## src/rtl/lvda_pio_pkg.sv

```systemverilog
// Shared definitions for the LVDA discrete-latch PIO/DCS scheduler.
package lvda_pio_pkg;

    localparam int unsigned ADDR_W_DEF  = 5;
    localparam int unsigned PULSE_W_DEF = 4;

    typedef enum logic [1:0] {
        ST_IDLE = 2'd0,
        ST_ARM  = 2'd1,
        ST_HOLD = 2'd2,
        ST_DONE = 2'd3
    } pio_state_e;

    // Latch addresses, bit0 = A3 ... bit4 = A7
    localparam logic [4:0] LATCH_EMA  = 5'b00100;
    localparam logic [4:0] LATCH_SSDO = 5'b01010;
    localparam logic [4:0] LATCH_CODE = 5'b01101;
    localparam logic [4:0] LATCH_MODA = 5'b00001;

endpackage

```

## src/rtl/rr_arbiter2.sv

```systemverilog
// Two-way round-robin arbiter: on a tie the requester not granted last wins.
module rr_arbiter2 (
    input  logic       REQ0,
    input  logic       REQ1,
    input  logic       LAST_GNT,
    input  logic       ENABLE,
    output logic [1:0] GNT
);

    always_comb begin
        GNT = '0;
        if (ENABLE) begin
            if (REQ0 && REQ1) begin
                GNT = LAST_GNT ? 2'b01 : 2'b10;
            end else if (REQ0) begin
                GNT = 2'b01;
            end else if (REQ1) begin
                GNT = 2'b10;
            end
        end
    end

endmodule

```

## src/rtl/pio_latch_scheduler.sv

```systemverilog
// Shares the LVDA latch address decode between the PIO (req0) and DCS (req1) paths:
// set strobe in W8, optional auto-clear strobe in a later Y8 after DUR W8 phases.
module pio_latch_scheduler
    import lvda_pio_pkg::*;
#(
    parameter int unsigned ADDR_W  = ADDR_W_DEF,
    parameter int unsigned PULSE_W = PULSE_W_DEF
) (
    input  logic               SIM_CLK,
    input  logic               SIM_RST,
    input  logic               W8,
    input  logic               Y8,
    input  logic               REQ0,
    input  logic [ADDR_W-1:0]  ADDR0,
    input  logic               PULSE0,
    input  logic [PULSE_W-1:0] DUR0,
    input  logic               REQ1,
    input  logic [ADDR_W-1:0]  ADDR1,
    input  logic               PULSE1,
    input  logic [PULSE_W-1:0] DUR1,
    output logic               ACK0,
    output logic               ACK1,
    output logic               ADV,
    output logic [ADDR_W-1:0]  A_DV,
    output logic               SET_STB,
    output logic               CLR_STB,
    output logic               BUSY,
    output logic               LAST_GNT
);

    pio_state_e         state_q, state_d;
    logic [ADDR_W-1:0]  addr_q, addr_d;
    logic               pulse_q, pulse_d;
    logic [PULSE_W-1:0] dur_q, dur_d;
    logic [PULSE_W-1:0] cnt_q, cnt_d;
    logic               gid_q, gid_d;
    logic               rr_last_q, rr_last_d;
    logic               last_gnt_q, last_gnt_d;
    logic               ack0_q, ack0_d;
    logic               ack1_q, ack1_d;
    logic [1:0]         gnt;

    // rr_last_q resets to 1 so the first tie goes to req0, while the visible
    // LAST_GNT output still reads 0 until a grant happens.
    rr_arbiter2 u_arb (
        .REQ0     (REQ0),
        .REQ1     (REQ1),
        .LAST_GNT (rr_last_q),
        .ENABLE   (state_q == ST_IDLE),
        .GNT      (gnt)
    );

    always_comb begin
        state_d    = state_q;
        addr_d     = addr_q;
        pulse_d    = pulse_q;
        dur_d      = dur_q;
        cnt_d      = cnt_q;
        gid_d      = gid_q;
        rr_last_d  = rr_last_q;
        last_gnt_d = last_gnt_q;
        ack0_d     = 1'b0;
        ack1_d     = 1'b0;
        case (state_q)
            ST_IDLE: begin
                if (gnt[0] || gnt[1]) begin
                    gid_d      = gnt[1];
                    addr_d     = gnt[1] ? ADDR1 : ADDR0;
                    pulse_d    = gnt[1] ? PULSE1 : PULSE0;
                    dur_d      = gnt[1] ? DUR1 : DUR0;
                    rr_last_d  = gnt[1];
                    last_gnt_d = gnt[1];
                    state_d    = ST_ARM;
                end
            end
            ST_ARM: begin
                if (W8) begin
                    if (pulse_q) begin
                        state_d = ST_HOLD;
                        cnt_d   = dur_q;
                    end else begin
                        state_d = ST_DONE;
                        ack0_d  = ~gid_q;
                        ack1_d  = gid_q;
                    end
                end
            end
            ST_HOLD: begin
                // The clear has priority over a coincident W8; cnt never wraps.
                if (cnt_q == '0) begin
                    if (Y8) begin
                        state_d = ST_DONE;
                        ack0_d  = ~gid_q;
                        ack1_d  = gid_q;
                    end
                end else if (W8) begin
                    cnt_d = cnt_q - PULSE_W'(1);
                end
            end
            default: state_d = ST_IDLE;
        endcase
    end

    always_ff @(posedge SIM_CLK or negedge SIM_RST) begin
        if (!SIM_RST) begin
            state_q    <= ST_IDLE;
            addr_q     <= '0;
            pulse_q    <= 1'b0;
            dur_q      <= '0;
            cnt_q      <= '0;
            gid_q      <= 1'b0;
            rr_last_q  <= 1'b1;
            last_gnt_q <= 1'b0;
            ack0_q     <= 1'b0;
            ack1_q     <= 1'b0;
        end else begin
            state_q    <= state_d;
            addr_q     <= addr_d;
            pulse_q    <= pulse_d;
            dur_q      <= dur_d;
            cnt_q      <= cnt_d;
            gid_q      <= gid_d;
            rr_last_q  <= rr_last_d;
            last_gnt_q <= last_gnt_d;
            ack0_q     <= ack0_d;
            ack1_q     <= ack1_d;
        end
    end

    assign ADV      = (state_q != ST_IDLE);
    assign BUSY     = (state_q != ST_IDLE);
    assign A_DV     = ADV ? addr_q : '0;
    assign SET_STB  = (state_q == ST_ARM) && W8;
    assign CLR_STB  = (state_q == ST_HOLD) && (cnt_q == '0) && Y8;
    assign ACK0     = ack0_q;
    assign ACK1     = ack1_q;
    assign LAST_GNT = last_gnt_q;

endmodule

```

## config.mk

```make
export PLATFORM = ihp-sg13g2
export DESIGN_NAME = pio_latch_scheduler
export DESIGN_NICKNAME = d
export VERILOG_FILES = /design/src/rtl/lvda_pio_pkg.sv /design/src/rtl/rr_arbiter2.sv /design/src/rtl/pio_latch_scheduler.sv
export SDC_FILE = /design/constraint.sdc
export NUM_CORES = 1
export LEC_CHECK = 0
export BUFFER_PORTS_ARGS = -buffer_cell sg13g2_buf_2
export CORE_MARGIN = 24
export CORE_UTILIZATION = 25
export DETAILED_ROUTE_END_ITERATION = 16
export HOLD_SLACK_MARGIN = 0.15
export PLACE_DENSITY_LB_ADDON = 0.15
export SYNTH_ARGS = -nofsm -noshare
export SYNTH_HDL_FRONTEND = slang
export SYNTH_HIERARCHICAL = 1
export SYNTH_SLANG_ARGS = --single-unit
export TNS_END_PERCENT = 20
```

## constraint.sdc

```tcl
create_clock -name SIM_CLK -period 1.25 [get_ports SIM_CLK]
set_input_delay 0.1875 -clock SIM_CLK [delete_from_list [all_inputs] [get_ports SIM_CLK]]
set_output_delay 0.1875 -clock SIM_CLK [all_outputs]
set_load 0.005 [all_outputs]
```

After elaboration in Yosys (flattened, before gate mapping)
Cells that the tools add are included.
Widths: inputs -> output; s select.
{"block": "totals", "ramBits": 0, "n_memories": 0, "romBits": 0, "register_bits": 20, "word_cells": 62, "latch_bits": 0}
{"block": "op_classes", "bitwise": 1, "muxes": 30, "multipliers": 0, "order_cmp": 0, "n_addsub": 1, "n_eq_ne": 9, "n_div": 0, "n_reduce_logical": 12, "shifts": 0}
{"op": "$mux 4", "n": 5}
{"op": "$mux 2", "n": 9}
{"op": "$ne 2x2->1 const B", "n": 7}
{"op": "$mux 1", "n": 10}
{"op": "$mux 5", "n": 2}
{"op": "$pmux 4 s2", "n": 1}
{"op": "$pmux 2 s3", "n": 1}
{"op": "$reduce_and 5->1", "n": 1}
{"op": "$logic_and 1x1->1", "n": 4}
{"op": "$logic_not 4->1", "n": 1}
{"op": "$pmux 1 s2", "n": 2}
{"op": "$reduce_and 4->1", "n": 1}
{"op": "$reduce_bool 2->1", "n": 2}
{"op": "$sub 4x1->4 const B", "n": 1}
{"op": "$eq 2x1->1 const B", "n": 1}
{"op": "$eq 2x2->1 const B", "n": 1}
{"op": "$logic_not 2->1", "n": 1}
{"op": "$reduce_and 2->1", "n": 1}
{"op": "$logic_or 1x1->1", "n": 1}
{"op": "$not 1->1", "n": 1}

Depth between registers and ports, before layout
{"block": "logic_depth", "word_depth": 7, "depth_mapped": 8, "depth_no_buf": 7}

Hierarchy
Netlist, hierarchy kept.
{"module": "pio_latch_scheduler", "cells_per_inst": 119, "instances": 1, "area_per_inst_um2": 1928.7}
{"module": "rr_arbiter2", "cells_per_inst": 5, "instances": 1, "area_per_inst_um2": 56.2}

Worst setup path after synthesis
OpenSTA, ideal clock, no wires.
{"block": "synth_path", "path_kind": "register to register", "startpoint": "reg state_q[1]", "endpoint": "reg dur_q[2]", "setup_ns": 0.121, "setup_slack_ns": 0.221, "period_less_slack_ns": 1.029, "path_stages_with_launch": 9, "arrival_time_ns": 0.908, "required_ns": 1.129, "path_cell_list": "dfrbpq_1 nor2_2 nand2_2 a21oi_2 nor2_1 nor2b_2 buf_8 nor2_1 a21oi_2"}
{"block": "synth_between", "elab_chain_len": 4, "word_cells_on_any_way": 5}
{"item": "start, declared", "line_no": "pio_latch_scheduler.sv:31", "text": "pio_state_e state_q, state_d;"}
{"item": "start signal, assigned", "line_no": "pio_latch_scheduler.sv:117", "text": "state_q <= state_d;"}
{"item": "$logic_not 2->1 *", "line_no": "pio_latch_scheduler.sv:49", "text": ".ENABLE (state_q == ST_IDLE),"}
{"item": "$mux 2 *", "line_no": "rr_arbiter2.sv:12", "text": "if (ENABLE) begin"}
{"item": "via gnt[1]", "line_no": "pio_latch_scheduler.sv:41", "text": "logic [1:0] gnt;"}
{"item": "$logic_or 1x1->1", "line_no": "pio_latch_scheduler.sv:66", "text": "if (gnt[0] || gnt[1]) begin"}
{"item": "$reduce_and 2->1 (no line)"}
{"item": "end signal, assigned", "line_no": "pio_latch_scheduler.sv:120", "text": "dur_q <= dur_d;"}
{"item": "end, declared", "line_no": "pio_latch_scheduler.sv:34", "text": "logic [PULSE_W-1:0] dur_q, dur_d;"}
The timed path passes the listed nets; every way through them passes the cells marked *.
A chain may end at the register's enable or synchronous reset.

Worst setup path after layout
Ends and elaborated chain as after synthesis.

==> run_results.csv <==
group,metric,value,unit
outcome,status,"finished, final reports clean",
worst_setup_path,worstPathRequired,1.32,ns
clocking,clk_pin_slew,0.04,ns
sta,final.period_utilization,91.80,%
finish,final_nets,198,
grt,overflow,0,
finish,area_growth,20.75,%
floorplan,initial_core_util,26.88,%
yosys,synth_top_cell_area_share,49.36,%
hold_path,min_path_cells,3,
yosys,netlist_top_cells_area,"dfrbpq_1, a21oi_1, nor2b_1, a21oi_2, nor2_1",
worst_setup_path,crit_path_cell_trace,"nor2_2 -> nand2_2 -> a21oi_2 -> nor2_1 -> nor2b_2 -> buf_1 -> nor2_1 -> a21oi_2",
finish,postLayoutCellArea,2397,um^2
worst_setup_path,path_class,"flop to flop",
detailed_routing,dr_total_vias,914,
worst_setup_path,startpoint_type,"flop",
worst_setup_path,path_buf_inv,1,
worst_setup_path,rr_endpoint,"dur_q[2]",
finish,nFillCells,513,
hold_path,hold-path-endpoint,"addr_q[4]",
sta,fin_tns_setup,0,ns
worst_setup_path,critical_path.max_stage_delay,0.23,ns
finish,final_util,32.46,%
sta,setup_viol,0,
worst_setup_path,crit_path_end_kind,"flop",
worst_setup_path,critPathSlowestCell,"dfrbpq_1",
clocking,numCtsBuffers,5,
place,hpwlAfterDp,3705,um
sta,finClkSkew,0.001141,ns
pwr,switching_share,29.07,%
detailed_routing,vias_per_cell,5.376,
place,port_buffers,37,
sta,worstMarginPinSlew,0.2304,ns
detailed_routing,top_layer,"Metal4",
yosys,synth_area,1985,um^2
detailed_routing,firstDrtPassIters,4,
floorplan,die_w,137.1,um
floorplan,die_area,18800,um^2
clocking,clockBufferDepth,2,
sta,hold_viol_final,0,
yosys,syn-num-nets,150,
place,place_inst,165,
finish,drive_gt1_share,35.29,%
pwr,p_sw,0.0007528,W
detailed_routing,dr.first_iter.drc_count,42,
clocking,cts_root_buffer,"buf_4",
finish,fin_cells,170,
yosys,seq_area_frac_synth,49.36,%
grt,grt_usage,3.220,%
yosys,synth_warnings,4,
pwr,p_int,0.001837,W
floorplan,fp.dieH,137.1,um
floorplan,tap_cells,0,
hold_path,hold_path_class,"primary input to flop",
detailed_routing,wirelength,4403,um
grt,first_global_vias,1028,
clocking,hold_buffers,0,
pwr,p_clk_share,11.1,%
sta,clock.fmax,871.4,MHz
clocking,clk_latency,0.19,ns
grt,grt_max_degree,9,
pwr,p_leak,318.8,nW
yosys,yosys.area.top_type,"dfrbpq_1",
sta,slew_headroom,90.81,%
sta,period_minus_slack,1.148,ns
grt,grt_antenna_before_repair,0,
sta,drv_slew,0,
yosys,synth_cell_types,23,
pwr,pwr-share-comb,34.8,%
pwr,p_total,0.002590,W
place,place_congestion,0.5502,
yosys,ys_top_cells_by_count,"a21oi_1, dfrbpq_1, nor2_1",
worst_setup_path,r2r_slack,0.10,ns
yosys,synth_cells,124,
finish,antenna_cells,0,
flow_run,cap_viol_max_count,0,
detailed_routing,routed-wl-metal3,2136,um
worst_setup_path,reg2reg_depth,8,
grt,grt_pass1_wl,6652,um
clocking,clock_sinks,20,
detailed_routing,drc,0,
detailed_routing,wl_metal2,2263,um
pwr,power_frac_seq,54.1,%
pwr,ir_drop,3.732,mV
worst_setup_path,r2r-start,"state_q[1]",
detailed_routing,postRouteAntennaNets,0,
sta,drv_fanout,0,
yosys,synthFlopType,"dfrbpq_1",
detailed_routing,dr_wl_metal4,3,um
floorplan,pin_count,38,
yosys,synth_area_per_cell,16.01,um^2
place,placed_cell_area,2317,um^2
worst_setup_path,cp_top_family,"simple AND/OR/NAND/NOR gates",
pwr,p_per_area,1081,nW/um^2
hold_path,hp-start,"ADDR1[4]",
clocking,cts_tree,"built",
worst_setup_path,cp.arrival,1.21,ns
floorplan,num_rows,22,
yosys,synth_seq_cells,20,
clocking,h-tree-depth,2,
worst_setup_path,crit_fanout,6,
floorplan,core,7385,um^2
detailed_routing,avgRoutedWirePerCell,25.90,um
worst max-delay path by stage:
| stage | startpoint | to | slack (ns) | cells after the start |
|---|---|---|---|---|
| 2_1_floorplan | state_q[1] | dur_q[2] | 0.22 | 8 |
| 3_3_place_gp | state_q[1] | addr_q[2] | 0.11 | 6 |
| 3_5_place_dp | state_q[1] | addr_q[0] | 0.06 | 8 |
| 4_1_cts | state_q[1] | addr_q[1] | 0.05 | 8 |
| 5_1_grt | state_q[1] | dur_q[2] | -0.0003 | 8 |
| 6_report | state_q[1] | dur_q[2] | 0.10 | 8 |
routing by layer:
metal	track usage, %	vias to the layer above
Metal5	0	-
Metal2	7.271	387
Metal4	0	0
Metal3	5.754	2
Metal1	-	525
state kept, by name, indices dropped and copies added (netlist names):
signal     count
addr_q         5
cnt_q          4
dur_q          4
state_q        2
ACK0           1
ACK1           1
LAST_GNT       1
pulse_q        1
rr_last_q      1
kinds of logic (layout without fill, tap and decap cells):
group                  count (synthesis)  after routing  synth area share [%]
AOI/OAI and AO/OA                     38             38                 20.66
and+or+nand+nor                       50             50                 22.85
muxes                                  1              1                0.9141
buffers and inverters                 15             61                 6.216
DFF                                   20             20                 49.36
worst register-to-register path, stage by stage (launching register included):
cell      delay, ns
dfrbpq_1       0.23
nor2_2         0.13
nand2_2        0.08
a21oi_2        0.11
nor2_1         0.10
nor2b_2        0.08
buf_1          0.17
nor2_1         0.07
a21oi_2        0.05
power by group through the flow:
| stage | registers, W | clock network [W] | logic [W] |
|---|---|---|---|
| after global routing | 0.00143 | 0.000321 | 0.00102 |
| after CTS | 0.00140 | 0.000296 | 0.000915 |
| after global placement | 0.00141 | 0 | 0.000902 |
| after floorplan | 0.00137 | 0 | 0.000647 |
| after detailed placement | 0.00141 | 0 | 0.000913 |
| final | 0.00140 | 0.000287 | 0.000902 |
metrics by stage:
stage | hold slack (ns) | setup slack [ns]
global placement | 0.2494 | 0.1138
finish | 0.2130 | 0.1025
floorplan | 0.2534 | 0.2207
global route | 0.2208 | -0.0002558
CTS | 0.2119 | 0.04507
detailed placement | 0.2524 | 0.05877
cell usage in the layout, fill, tap and decap left out, types with 2 or more instances in the layout:
master,Yosys,routed
nor2b_1,15,14
o21ai_1,5,5
nor3_1,2,2
nor2b_2,1,2
nand3_1,2,2
nor2_1,16,16
inv_1,10,10
nand2_1,3,3
buf_2,0,39
buf_4,0,5
a21o_1,3,3
a21oi_1,20,20
a21oi_2,9,9
dfrbpq_1,20,20
nand2_2,2,2
nor2_2,2,2
nand3b_1,3,3
buf_1,3,7
what timing repair did:
item,4_1_cts,5_1_grt
setup endpoints to repair,0,7
resized for setup,0,3
setup buffers,0,0
final cells by class:
type	count	area [um^2]	share of cell area, %
repair buffers	46	404.6	16.88
multi-input cells	89	885.4	36.94
clock buffers	5	72.58	3.028
flip-flops and latches	20	979.8	40.88
inverters	10	54.43	2.271
(Power assumes the default switching activity.)
